<file path="config.mk">
export PLATFORM = asap7
export DESIGN_NAME = fsm_16bit_split_flat
export DESIGN_NICKNAME = d
export VERILOG_FILES = /design/src/rtl/fsm_16bit_split_if.sv /design/src/rtl/fsm_16bit_split.sv /design/src/flat_wrapper.sv
export SDC_FILE = /design/constraint.sdc
export NUM_CORES = 1
export LEC_CHECK = 0
export ABC_AREA = 1
export BUFFER_PORTS_ARGS = -buffer_cell BUFx2_ASAP7_75t_R
export CORE_MARGIN = 1
export CORE_UTILIZATION = 38
export CORNER = TC
export DETAILED_ROUTE_END_ITERATION = 16
export SKIP_CTS_REPAIR_TIMING = 1
export SLEW_MARGIN = 40
export SYNTH_ARGS = -nofsm -noshare
export SYNTH_HDL_FRONTEND = slang
export SYNTH_SLANG_ARGS = --single-unit
</file>
<file path="constraint.sdc">
# times in ps, capacitances in fF
create_clock -name clk -period 220 [get_ports clk]
set_input_delay 44 -clock clk [delete_from_list [all_inputs] [get_ports clk]]
set_output_delay 44 -clock clk [all_outputs]
set_load 2 [all_outputs]
</file>
<file path="src/rtl/fsm_16bit_split_if.sv">
// Word-in / half-word-out stream bundle for the word splitter.
// master is the producer+consumer side, slave is the splitter.
interface fsm_16bit_split_if #(
    parameter int IN_W  = 16,
    parameter int OUT_W = 8
);
    logic             data_in_valid;
    logic [IN_W-1:0]  data_in;
    logic             data_in_ready;
    logic [OUT_W-1:0] data_out;
    logic             output_valid;
    logic             output_ready;
    logic             output_last;

    modport master (
        output data_in_valid,
        output data_in,
        output output_ready,
        input  data_in_ready,
        input  data_out,
        input  output_valid,
        input  output_last
    );

    modport slave (
        input  data_in_valid,
        input  data_in,
        input  output_ready,
        output data_in_ready,
        output data_out,
        output output_valid,
        output output_last
    );
endinterface

</file>
<file path="src/rtl/fsm_16bit_split.sv">
// Splits one IN_W word into two OUT_W halves on a valid/ready stream.
// Define SPLIT_LSB_FIRST_EN to emit the low half first (default: high half).
module fsm_16bit_split #(
    parameter int IN_W  = 16,
    parameter int OUT_W = 8,
    parameter int CNT_W = 8
) (
    input  logic             clk,
    input  logic             reset_n,
    fsm_16bit_split_if.slave bus,
    output logic             busy,
    output logic [CNT_W-1:0] word_count
);
    typedef enum logic [1:0] {
        IDLE    = 2'b00,
        EMIT1   = 2'b01,
        EMIT2   = 2'b10,
        ILLEGAL = 2'b11
    } state_t;

    state_t           state_q, state_d;
    logic [OUT_W-1:0] buf_q, buf_d;
    logic [OUT_W-1:0] dout_q, dout_d;
    logic             vld_q, vld_d;
    logic             last_q, last_d;
    logic [CNT_W-1:0] cnt_q, cnt_d;
    logic [OUT_W-1:0] first_half;
    logic [OUT_W-1:0] second_half;

`ifdef SPLIT_LSB_FIRST_EN
    assign first_half  = bus.data_in[OUT_W-1:0];
    assign second_half = bus.data_in[IN_W-1:OUT_W];
`else
    assign first_half  = bus.data_in[IN_W-1:OUT_W];
    assign second_half = bus.data_in[OUT_W-1:0];
`endif

    always_ff @(posedge clk or negedge reset_n) begin
        if (!reset_n) begin
            state_q <= IDLE;
            buf_q   <= '0;
            dout_q  <= '0;
            vld_q   <= 1'b0;
            last_q  <= 1'b0;
            cnt_q   <= '0;
        end else begin
            state_q <= state_d;
            buf_q   <= buf_d;
            dout_q  <= dout_d;
            vld_q   <= vld_d;
            last_q  <= last_d;
            cnt_q   <= cnt_d;
        end
    end

    // Only the second half needs buffering; the first goes straight out.
    always_comb begin
        state_d = state_q;
        buf_d   = buf_q;
        dout_d  = dout_q;
        vld_d   = vld_q;
        last_d  = last_q;
        cnt_d   = cnt_q;
        unique case (state_q)
            IDLE: begin
                vld_d  = 1'b0;
                last_d = 1'b0;
                if (bus.data_in_valid) begin
                    buf_d   = second_half;
                    dout_d  = first_half;
                    vld_d   = 1'b1;
                    state_d = EMIT1;
                end
            end
            EMIT1: begin
                if (bus.output_ready) begin
                    dout_d  = buf_q;
                    last_d  = 1'b1;
                    state_d = EMIT2;
                end
            end
            EMIT2: begin
                if (bus.output_ready) begin
                    vld_d   = 1'b0;
                    last_d  = 1'b0;
                    cnt_d   = cnt_q + CNT_W'(1);
                    state_d = IDLE;
                end
            end
            default: begin
                vld_d   = 1'b0;
                last_d  = 1'b0;
                state_d = IDLE;
            end
        endcase
    end

    assign bus.data_in_ready = (state_q == IDLE);
    assign bus.data_out      = dout_q;
    assign bus.output_valid  = vld_q;
    assign bus.output_last   = last_q;
    assign busy              = (state_q != IDLE);
    assign word_count        = cnt_q;
endmodule
</file>
<file path="src/flat_wrapper.sv">
// flat-port wrapper written by rule: the top's interface ports become plain ports
module fsm_16bit_split_flat 
#(
    parameter int IN_W  = 16,
    parameter int OUT_W = 8,
    parameter int CNT_W = 8
)
  (clk, reset_n, busy, word_count, bus_data_in_valid, bus_data_in, bus_output_ready, bus_data_in_ready, bus_data_out, bus_output_valid, bus_output_last);
  fsm_16bit_split_if #(.IN_W(IN_W), .OUT_W(OUT_W)) bus_i ();
  input  logic clk;
  input  logic reset_n;
  output logic busy;
  output logic [CNT_W-1:0] word_count;
  input wire logic [$bits(bus_i.data_in_valid)-1:0] bus_data_in_valid;
  input wire logic [$bits(bus_i.data_in)-1:0] bus_data_in;
  input wire logic [$bits(bus_i.output_ready)-1:0] bus_output_ready;
  output wire logic [$bits(bus_i.data_in_ready)-1:0] bus_data_in_ready;
  output wire logic [$bits(bus_i.data_out)-1:0] bus_data_out;
  output wire logic [$bits(bus_i.output_valid)-1:0] bus_output_valid;
  output wire logic [$bits(bus_i.output_last)-1:0] bus_output_last;
  assign bus_i.data_in_valid = bus_data_in_valid;
  assign bus_i.data_in = bus_data_in;
  assign bus_i.output_ready = bus_output_ready;
  assign bus_data_in_ready = bus_i.data_in_ready;
  assign bus_data_out = bus_i.data_out;
  assign bus_output_valid = bus_i.output_valid;
  assign bus_output_last = bus_i.output_last;
  fsm_16bit_split #(.IN_W(IN_W), .OUT_W(OUT_W), .CNT_W(CNT_W)) u_core (.clk(clk), .reset_n(reset_n), .bus(bus_i), .busy(busy), .word_count(word_count));
endmodule
</file>
### Yosys cells after proc, flatten, opt, wreduce, memory -nomap -nowiden

Cells that the tools add are included.

* add/sub/neg operators: 1
* equality and inequality tests: 5
* muxes and demuxes: 12
* bitwise gates (word level): 1
* reduce and logical (&&, ||, !) cells: 9

Operator list (count)
* $mux 8: 2
* $pmux 8 s2: 1
* $add 8x1->8 const B: 1
* $reduce_and 2->1: 4
* $mux 2: 3
* $ne 2x2->1 const B: 3
* $pmux 2 s3: 1
* $reduce_and 3->1: 2
* $reduce_bool 2->1: 2
* $mux 1: 3
* $pmux 1 s3: 1
* $eq 2x1->1 const B: 1
* $eq 2x2->1 const B: 1
* $logic_not 2->1: 1
* $pmux 1 s2: 1
* $not 1->1: 1

* register bits after elaboration: 28
* output and inout bits: 20

### Depth between registers and ports, before layout

Gate-level depths: netlist (run 1).

* word-level depth: 3
* mapped depth: 6

### Worst setup path after synthesis (run 1)

No wires, ideal clock.

* path type: flip-flop to flip-flop
* from: register u_core.state_q[0]
* to: register u_core.state_q[0]
* setup time: 8.4 ps
* arrival time: 218.6 ps
* setup slack: -7.0 ps
* stages on the path, launching flop included: 6
* buffers on the path: 1
* period minus slack after synthesis: 227.0 ps
* path through: DFFASRHQNx1 -> AND2x4 -> NAND2x2 -> INVx8 -> BUFx12f -> AO21x2

* longest elaborated chain between the ends: 3
* elaborated cells between the ends (all ways): 8

RTL lines
* from (decl): RTL line fsm_16bit_split.sv:21 `state_t state_q, state_d;`
* from (signal assigned): RTL line fsm_16bit_split.sv:47 `state_q <= state_d;`
* $logic_not 2->1 *
* net bus_data_in_ready: RTL line flat_wrapper.sv:17 `output wire logic [$bits(bus_i.data_in_ready)-1:0] bus_data_in_ready;`
* $ne 2x2->1 (no line)
* $reduce_and 3->1 (no line)

Mark *: on every way through the listed nets, which the timed path passes. The rest lies on a longest branch.
A chain may end at the register's enable or synchronous reset.

### Worst setup path in the final report (run 1)

* from: register u_core.state_q[0]
* to: output busy

* longest elaborated chain between the ends: 1

RTL lines
* $reduce_bool 2->1: RTL line fsm_16bit_split.sv:102 `assign busy = (state_q != IDLE);`
* to (decl): RTL line flat_wrapper.sv:12 `output logic busy;`

No other way between the ends.

==> results of run 1 <==
[synthesized netlist by cell type]
cell type / n
AND2x2: 2
AND2x4: 2
AO21x1: 10
AO21x2: 10
AOI21x1: 2
BUFx12f: 1
BUFx2: 1
DFFASRHQNx1: 28
INVx1: 22
INVx2: 1
INVx8: 1
NAND2x1: 7
NAND2x2: 2
NAND3x1: 9
NOR2x1: 22
NOR2x2: 1
NOR3x1: 2
OA21x2: 1
OA22x2: 1
OAI21x1: 8
TIEHIx1: 1
XOR2x2: 4
[power breakdown]
part	internal [mW]	leakage, nW	switching, mW
combinational	0.257	16.1	0.273
sequential	0.238	4.77	0.0403
clock	0.0162	0.281	0.0470
total	0.512	21.1	0.360
[worst max-delay path by stage]
| stage | startpoint | to | slack, ps | cells after the start |
|---|---|---|---|---|
| after CTS | u_core.state_q[0]$_DFFE_PN0P_ | busy | -32 | 3 |
| after floorplan | u_core.state_q[0]$_DFFE_PN0P_ | u_core.bus.output_valid$_DFFE_PN0P_ | -6 | 5 |
| final | u_core.state_q[0]$_DFFE_PN0P_ | busy | -5 | 3 |
| after global routing | u_core.state_q[0]$_DFFE_PN0P_ | busy | -13 | 3 |
| after detailed placement | u_core.state_q[0]$_DFFE_PN0P_ | u_core.word_count[6]$_DFFE_PN0P_ | -6 | 3 |
| after global placement | u_core.state_q[0]$_DFFE_PN0P_ | u_core.word_count[6]$_DFFE_PN0P_ | -2 | 3 |
[stage by stage]
stage / TNS, ps / setup WS [ps] / std cells
after floorplan: -56.8 / -6.42 / 165
after global placement: -2.19 / -1.56 / 260
after detailed placement: -21.2 / -5.90 / 260
after CTS: -138 / -31.5 / 264
after global routing: -86.4 / -13.0 / 292
final: -9.76 / -5.27 / 292
[layout make-up]
cell class	instances	area, um2
inverter	24	1.20
timing repair inverter	1	0.0875
tap	54	1.57
timing repair buffer	70	5.85
fill	321	23.8
multi-input combinational	83	9.71
tie	28	1.22
clock inverter	1	0.0729
clock buffer	3	0.219
sequential	28	10.6
[sequential cells by signal, indices dropped and copies added, names as in the netlist]
name / cells
u_core.bus.output_last: 1
u_core.bus.output_valid: 1
u_core.word_count: 8
u_core.bus.data_out: 8
u_core.buf_q: 8
u_core.state_q: 2
[routing by layer]
layer	part of all wire [%]	vias to the layer above	global-route usage [%]
M1	-	600	-
M2	41	829	13.7
M3	47	68	10.5
M4	7.0	30	1.84
M5	6.0	0	3.02
M6	0	0	0
M7	0	-	0
[cells by family (layout without fill, tap and decap cells)]
kind of cell	Yosys count	in the layout	share of synthesized area [%]
AO/OA/AOI/OAI	32	32	15.5
XOR/XNOR	4	4	3.01
buffers and inverters	26	99	7.05
flip-flops	28	28	49.8
other	1	28	0.205
AND/OR/NAND/NOR	47	47	24.4
==> summary.md, run 1 <==
| Metric | Value |
|---|---|
| Status | `finished, violations left` |
| Failing checks | `setup timing` |
| Final Critical Period | `225 ps` |
| Warnings from Yosys | `1` |
| Final slew viol count | `0` |
| Largest net degree at the start of global routing | `29` |
| Crit end category | `output pin` |
| Worst path top cell family by delay | `flip-flops` |
| Syn_area_per_cell | `0.154 um2` |
| Clk root buf | `BUFx2` |
| Hold Path Class | `primary input to async pin` |
| Syn Inst Count | `138` |
| Hold Fails Final Rpt | `0` |
| GRT overflow | `0` |
| Register area share after synthesis | `49.8%` |
| Worst Reg2Reg Path Length in Cells | `6` |
| CP required | `176 ps` |
| Die X | `9.49 um` |
| Detailed Route Iter0 Violations | `22` |
| Maximum clock frequency | `4440 MHz` |
| Commonest non-fill, non-tap cell in the layout | `BUFx2` |
| Least-Margin Pin Slew | `124 ps` |
| DRC violations left | `0` |
| Clock Latency Late Sink | `54 ps` |
| Final #Nets | `259` |
| Total power | `0.872 mW` |
| Leading area contributor after synthesis | `DFFASRHQNx1` |
| Worst Path Buf+Inv | `2` |
| DP Area | `27.0 um2` |
| Worst rel slew slack | `61.3%` |
| Peak VDD IR | `5.25 mV` |
| Cell Pwr Density | `28600 nW/um2` |
| Worst r2r dst | `u_core.bus.data_out[0]$_DFFE_PN0P_` |
| Share of layout cells above drive strength 1 | `45.8%` |
| Post-synth cell types | `22` |
| Cell Area, Synth | `21.3 um2` |
| Crit path max fanout | `3` |
| Startpoint Class | `flop` |
| GRT Total Usage | `5.88%` |
| First-pass GRT wire length | `664 um` |
| Share of the synthesized area in the top cell type | `49.8%` |
| Critical path's largest stage delay | `73 ps` |
| Reg clk slew, reported paths | `51 ps` |
| Vias in the first global route | `1440` |
| RSZ-0062 raised after global routing | `true` |
| CTS sink count | `28` |
| M4 WL | `29 um` |
| CTS buffer count | `3` |
| LEAKAGE | `21.1 nW` |
| Placeable Area | `54.3 um2` |
| Post-Route Utilization | `56.2%` |
| Worst endpoint data arrival time | `181 ps` |
| Reg2reg start | `u_core.state_q[0]$_DFFE_PN0P_` |
| Setup violations, final | `5` |
| Max_cap viols | `0` |
| Flops & latches, synth | `28` |
| M3 WL | `194 um` |
| Routed M2 length | `169 um` |
| I/O pins | `40` |
| Final Instance Area | `30.5 um2` |
| Vias | `1527` |
| Synth top area cells | `DFFASRHQNx1 50%, NOR2x1 9.0%, NAND3x1 6.8%, AO21x2 4.8%, INVx1 4.5%` |
| Final ANT Viol Nets | `0` |
| H-Tree Depth | `1` |
| Final Skew | `6.37 ps` |
| Commonest non-fill, non-tap cells in the layout | `46 x BUFx2, 28 x DFFASRHQNx1, 28 x TIEHIx1, 21 x BUFx3, 20 x INVx1` |
| Routed vias/inst | `5.23` |
| Setup CP Type | `flop to output pin` |
| Longest Clk Path Bufs | `2` |
| Synth-to-layout area growth | `43.3%` |
| Die Y | `9.49 um` |
| Die footprint | `90.0 um2` |
| Ant diodes | `0` |
| FF-to-FF setup slack | `-2 ps` |
| Final worst setup slack | `-5.27 ps` |
| Cell Chain, Critical Path | `AND2x4 -> INVx1 -> BUFx3` |
| Drt total wl | `417 um` |
| Slowest CP cell | `DFFASRHQNx1` |
| Routed length per instance | `1.43 um` |
| GPL Wtd Cong | `0.528` |
| Post-DP HPWL | `296 um` |
| First-pass DRT Iterations | `2` |
| FP Rows | `27` |
| I/O Buffers | `39` |
| Period utilization | `102%` |
| CTS tree | `done` |
| Hold_ws | `0.626 ps` |
| Starting Density | `39.2%` |
(Power assumes the default switching activity.)
==> inputs of run 2 (changes only) <==
--- a/config.mk
+++ b/config.mk
@@ -12,4 +12,5 @@
 export CORNER = TC
 export DETAILED_ROUTE_END_ITERATION = 16
+export RECOVER_POWER = 50
 export SKIP_CTS_REPAIR_TIMING = 1
 export SLEW_MARGIN = 40
==> constraint.sdc (replaced) <==
# times in ps, capacitances in fF
create_clock -name clk -period 220 [get_ports clk]
set_input_delay 22 -clock clk [delete_from_list [all_inputs] [get_ports clk]]
set_output_delay 22 -clock clk [all_outputs]
set_load 2 [all_outputs]
==> summary.md, run 2 (synthesized netlist as in run 1, its figures left out) <==
| Metric | Value |
|---|---|
| Status | `finished, violations left (unchanged)` |
| Failing checks | `setup timing (unchanged)` |
| GRT Total Usage | `5.51% (was 5.88%)` |
| Setup TNS | `-1.72 ps (was -9.76 ps)` |
| Final slew viol count | `0 (unchanged)` |
| Final Skew | `7.89 ps (was 6.37 ps)` |
| Final Critical Period | `221 ps (was 225 ps)` |
| CTS buffer count | `3 (unchanged)` |
| CP required | `257 ps (was 176 ps)` |
| Sw power | `0.336 mW (was 0.360 mW)` |
| DRC violations left | `0 (unchanged)` |
| Clk pwr share | `9.0% (was 7.3%)` |
| Seq pwr share | `33.9% (was 32.0%)` |
| Maximum clock frequency | `4530 MHz (was 4440 MHz)` |
| Vias in the first global route | `1364 (was 1440)` |
| GR Layer Usage M2 | `12.5% (was 13.7%)` |
| Most Crowded Layer GR | `M2 (unchanged)` |
| Vias | `1548 (was 1527)` |
| Clk root buf | `BUFx2 (unchanged)` |
| Final worst setup slack | `-0.912 ps (was -5.27 ps)` |
| Routed vias/inst | `5.19 (was 5.23)` |
| CTS sink count | `28 (unchanged)` |
| Final ANT Viol Nets | `0 (unchanged)` |
| Pint | `0.490 mW (was 0.512 mW)` |
| I/O Buffers | `39 (unchanged)` |
| CTS tree | `done (unchanged)` |
| Hold Fails Final Rpt | `0 (unchanged)` |
| First-pass DRT Iterations | `3 (was 2)` |
| Die Y | `9.49 um (unchanged)` |
| Crit path max fanout | `8 (was 3)` |
| Startpoint Class | `flop (unchanged)` |
| Final Instance Area | `30.3 um2 (was 30.5 um2)` |
| FP Rows | `27 (unchanged)` |
| Die footprint | `90.0 um2 (unchanged)` |
| Routing usage on M3 | `9.83% (was 10.5%)` |
| Routed length per instance | `1.37 um (was 1.43 um)` |
| Placeable Area | `54.3 um2 (unchanged)` |
| Commonest non-fill, non-tap cell in the layout | `BUFx2 (unchanged)` |
| Cell Pwr Density | `27300 nW/um2 (was 28600 nW/um2)` |
| Die X | `9.49 um (unchanged)` |
| Worst rel slew slack | `71.5% (was 61.3%)` |
| First-pass GRT wire length | `625 um (was 664 um)` |
| Period utilization | `100% (was 102%)` |
| DP Area | `27.1 um2 (was 27.0 um2)` |
| Setup CP Type | `flop to flop (was flop to output pin)` |
| Commonest non-fill, non-tap cells in the layout | `70 x BUFx2, 28 x DFFASRHQNx1, 28 x TIEHIx1, 22 x INVx1, 22 x NOR2x1 (was 46 x BUFx2, 28 x DFFASRHQNx1, 28 x TIEHIx1, 21 x BUFx3, 20 x INVx1)` |
| Largest net degree at the start of global routing | `29 (unchanged)` |
| I/O pins | `40 (unchanged)` |
| Drt total wl | `409 um (was 417 um)` |
| LEAKAGE | `19.8 nW (was 21.1 nW)` |
| Hold Path Class | `primary input to async pin (unchanged)` |
| Peak VDD IR | `5.41 mV (was 5.25 mV)` |
| GPL Wtd Cong | `0.531 (was 0.528)` |
| Setup violations, final | `2 (was 5)` |
| Ant diodes | `0 (unchanged)` |
| Detailed Route Iter0 Violations | `41 (was 22)` |
| Synth-to-layout area growth | `41.9% (was 43.3%)` |
| Fill count | `295 (was 321)` |
| Reg clk slew, reported paths | `51 ps (about the same)` |
| RSZ-0062 raised after global routing | `true (unchanged)` |
| Crit end category | `flop (was output pin)` |
| Longest Clk Path Bufs | `2 (unchanged)` |
| M4 Usage GRT | `2.11% (was 1.84%)` |
| H-Tree Depth | `1 (unchanged)` |
| Comb power frac | `57.1% (was 60.8%)` |
| Worst endpoint data arrival time | `258 ps (was 181 ps)` |
| Share of layout cells above drive strength 1 | `43.9% (was 45.8%)` |
| Least-Margin Pin Slew | `91.1 ps (was 124 ps)` |
| Starting Density | `39.2% (unchanged)` |
| Switching share of power | `40.7% (was 41.3%)` |
| Final #Nets | `265 (was 259)` |
| Clock Latency Late Sink | `54 ps (about the same)` |
| Max_cap viols | `0 (unchanged)` |
| Post-DP HPWL | `293 um (was 296 um)` |
| GRT overflow | `0 (unchanged)` |
## run 2: power by group through the flow
| stage | registers [mW] | clock network [mW] | logic, mW |
|---|---|---|---|
| 3_5_place_dp | 0.288 | 0 | 0.434 |
| 3_3_place_gp | 0.287 | 0 | 0.430 |
| 2_1_floorplan | 0.283 | 0 | 0.339 |
| 4_1_cts | 0.282 | 0.0749 | 0.437 |
| 5_1_grt | 0.285 | 0.0776 | 0.496 |
| 6_report | 0.280 | 0.0745 | 0.471 |
## run 2: area by class of cell
cell class | count | area [um2] | share of cell area [%]
timing repair buffer | 77 | 5.99 | 19.8
multi-input combinational | 83 | 9.29 | 30.7
sequential | 28 | 10.6 | 35.1
tie | 28 | 1.22 | 4.05
tap | 54 | 1.57 | 5.20
clock buffer | 4 | 0.394 | 1.30
inverter | 24 | 1.17 | 3.86
## run 2: layer usage
metal / wire [um] / up-vias / share of wire, %
M7: 0 / - / 0
M5: 19 / 0 / 4.6
M3: 198 / 68 / 48
M2: 161 / 840 / 39
M4: 29 / 27 / 7.1
M1: - / 613 / -
M6: 0 / 0 / 0
## run 2: critical path, stage by stage, from the launching register on
cell         delay, ps
DFFASRHQNx1         82
BUFx6f              28
NOR2x2              16
BUFx6f              25
NOR2x1              11
AO21x1              26
OAI21x1             13
## run 2: path summary, 6_finish.rpt
kind,from,endpoint,slack (ps),depth (start not counted)
min reg2reg,u_core.word_count[5]$_DFFE_PN0P_,u_core.word_count[5]$_DFFE_PN0P_,63,1
min,reset_n,u_core.buf_q[1]$_DFFE_PN0P_,0.9,3
min in group clk,bus_output_ready,u_core.bus.output_last$_DFFE_PN0P_,11,3
max in group asynchronous,reset_n,u_core.buf_q[7]$_DFFE_PN0P_,142,4
max,u_core.state_q[0]$_DFFE_PN0P_,u_core.bus.data_out[0]$_DFFE_PN0P_,-0.9,6
max reg2reg,u_core.state_q[0]$_DFFE_PN0P_,u_core.bus.data_out[0]$_DFFE_PN0P_,-0.9,6
## run 2: stage by stage
step / cells / util, % / setup slack (ps) / hold slack [ps] / power, mW
CTS: 265 / 50.7 / -10.8 / -19.2 / 0.794
finish: 298 / 55.7 / -0.912 / 0.868 / 0.826
detailed placement: 261 / 49.9 / -7.44 / 47.7 / 0.722
global placement: 261 / 49.9 / -1.41 / 46.9 / 0.717
floorplan: 165 / - / -6.42 / 0.837 / 0.622
global route: 298 / 55.7 / -7.55 / 3.28 / 0.858
==> inputs of run 3 (changes only) <==
PLACE_DENSITY = 0.66   (was not set)
RECOVER_POWER = 100   (was 50)
==> summary.md, run 3 (synthesized netlist as in run 1, its figures left out) <==
| Metric | Value |
|---|---|
| Status | `finished, violations left (unchanged)` |
| Failing checks | `hold timing (was setup timing)` |
| Routed length per instance | `1.30 um (was 1.37 um)` |
| Longest Clk Path Bufs | `2 (unchanged)` |
| DP Worst Slack | `5.54 ps (was -7.44 ps)` |
| Die Y | `9.49 um (unchanged)` |
| Ant diodes | `0 (unchanged)` |
| Starting Density | `39.2% (unchanged)` |
| Vias | `1517 (was 1548)` |
| Die footprint | `90.0 um2 (unchanged)` |
| Vias in the first global route | `1380 (was 1364)` |
| Clk root buf | `BUFx2 (unchanged)` |
| Post-DP HPWL | `284 um (was 293 um)` |
| Critical path's largest stage delay | `78 ps (was 82 ps)` |
| Max_cap viols | `0 (unchanged)` |
| Final #Nets | `259 (was 265)` |
| Crit path max fanout | `8 (unchanged)` |
| Commonest non-fill, non-tap cell in the layout | `BUFx2 (unchanged)` |
| Most Crowded Layer GR | `M2 (unchanged)` |
| Commonest non-fill, non-tap cells in the layout | `67 x BUFx2, 28 x DFFASRHQNx1, 28 x TIEHIx1, 22 x INVx1, 21 x NOR2x1 (was 70 x BUFx2, 28 x DFFASRHQNx1, 28 x TIEHIx1, 22 x INVx1, 22 x NOR2x1)` |
| Share of layout cells above drive strength 1 | `42.4% (was 43.9%)` |
| Routed vias/inst | `5.20 (was 5.19)` |
| Fill count | `302 (was 295)` |
| Post-Route Utilization | `54.6% (was 55.7%)` |
| Hold_ws | `-2.82 ps (was 0.868 ps)` |
| GR Layer Usage M2 | `11.7% (was 12.5%)` |
| CTS sink count | `28 (unchanged)` |
| Die X | `9.49 um (unchanged)` |
| Synth-to-layout area growth | `39.1% (was 41.9%)` |
| Hold Fails Final Rpt | `14 (was 0)` |
| Final Critical Period | `219 ps (was 221 ps)` |
| Hold Path Class | `primary input to async pin (unchanged)` |
| I/O Buffers | `39 (unchanged)` |
| I/O pins | `40 (unchanged)` |
| Final ANT Viol Nets | `0 (unchanged)` |
| Final Skew | `5.70 ps (was 7.89 ps)` |
| Setup CP Type | `flop to flop (unchanged)` |
| FP Rows | `27 (unchanged)` |
| Setup TNS | `0 ps (was -1.72 ps)` |
| Worst rel slew slack | `62.1% (was 71.5%)` |
| Clock Latency Late Sink | `52 ps (was 54 ps)` |
| LEAKAGE | `19.1 nW (was 19.8 nW)` |
| First-pass DRT Iterations | `2 (was 3)` |
| Drt total wl | `380 um (was 409 um)` |
| GPL Wtd Cong | `0.526 (was 0.531)` |
| GRT overflow | `0 (unchanged)` |
| Cell Pwr Density | `27300 nW/um2 (about the same)` |
| Period utilization | `99.6% (was 100%)` |
| Maximum clock frequency | `4570 MHz (was 4530 MHz)` |
| M4 Usage GRT | `1.42% (was 2.11%)` |
| Peak VDD IR | `5.56 mV (was 5.41 mV)` |
| Crit end category | `flop (unchanged)` |
| Total power | `0.808 mW (was 0.826 mW)` |
| Final slew viol count | `0 (unchanged)` |
| Final worst setup slack | `0.945 ps (was -0.912 ps)` |
| Detailed Route Iter0 Violations | `40 (was 41)` |
| DRC violations left | `0 (unchanged)` |
| GRT Total Usage | `5.26% (was 5.51%)` |
| Setup violations, final | `0 (was 2)` |
| H-Tree Depth | `1 (unchanged)` |
| CP required | `256 ps (was 257 ps)` |
| Largest net degree at the start of global routing | `29 (unchanged)` |
| Least-Margin Pin Slew | `121 ps (was 91.1 ps)` |
| Reg clk slew, reported paths | `47 ps (was 51 ps)` |
| Placeable Area | `54.3 um2 (unchanged)` |
| Startpoint Class | `flop (unchanged)` |
| Cell Chain, Critical Path | `BUFx3 -> NOR2x2 -> BUFx6f -> NOR2x1 -> AO21x1 -> OAI21x1 (was BUFx6f -> NOR2x2 -> BUFx6f -> NOR2x1 -> AO21x1 -> OAI21x1)` |
| Slowest CP cell | `DFFASRHQNx1 (unchanged)` |
| First-pass GRT wire length | `593 um (was 625 um)` |
| Routing usage on M3 | `9.51% (was 9.83%)` |
| Worst endpoint data arrival time | `255 ps (was 258 ps)` |
| RSZ-0062 raised after global routing | `true (unchanged)` |
| CTS buffer count | `3 (unchanged)` |
| CTS tree | `done (unchanged)` |
==> run 3: final cells by class <==
class	count	area, um2	area share [%]
Sequential cell	28	10.6	35.8
Multi-Input combinational cell	83	9.21	31.1
Clock buffer	4	0.394	1.33
Tie cell	28	1.22	4.13
Inverter	24	1.17	3.94
Tap cell	54	1.57	5.31
Timing Repair Buffer	71	5.45	18.4
==> run 3: per-layer routing <==
layer	vias to the layer above	wire [um]	share of wire (%)
M5	0	30	7.9
M4	30	29	7.6
M6	0	0	0
M7	-	0	0
M2	800	147	39
M3	85	172	45
M1	602	-	-
==> run 3: worst max-delay path, delay by kind of cell (launching register included) <==
kind / cells / cell delay [ps]
AOI/OAI and AO/OA: 2 / 39
buffers and inverters: 2 / 56
DFF: 1 / 78
and+or+nand+nor: 2 / 29
==> run 3: worst paths after layout <==
| kind | startpoint | to | slack (ps) | cells after the start |
|---|---|---|---|---|
| setup / recovery | u_core.state_q[0]$_DFFE_PN0P_ | u_core.bus.data_out[6]$_DFFE_PN0P_ | 0.9 | 6 |
| hold / removal | reset_n | u_core.buf_q[6]$_DFFE_PN0P_ | -3 | 2 |
| setup reg to reg | u_core.state_q[0]$_DFFE_PN0P_ | u_core.bus.data_out[6]$_DFFE_PN0P_ | 0.9 | 6 |
| hold reg to reg | u_core.word_count[5]$_DFFE_PN0P_ | u_core.word_count[5]$_DFFE_PN0P_ | 62 | 1 |
| max in group asynchronous | reset_n | u_core.word_count[4]$_DFFE_PN0P_ | 193 | 2 |
| min in group clk | bus_data_in[13] | u_core.bus.data_out[5]$_DFFE_PN0P_ | -0.5 | 4 |
==> run 3: report_power, final <==
part           switching (mW)  internal [mW]  total, mW
clock                  0.0435         0.0295     0.0730
sequential             0.0408          0.239      0.279
combinational           0.244          0.212      0.456
==> run 3: stage by stage <==
| step | std cells | hold slack (ps) | instance area [um2] |
|---|---|---|---|
| 2_1_floorplan | 165 | 0.837 | 22.5 |
| 3_3_place_gp | 260 | 47.2 | 27.1 |
| 3_5_place_dp | 260 | 46.9 | 27.1 |
| 4_1_cts | 264 | -18.0 | 27.5 |
| 5_1_grt | 292 | -0.652 | 29.6 |
| 6_report | 292 | -2.82 | 29.6 |
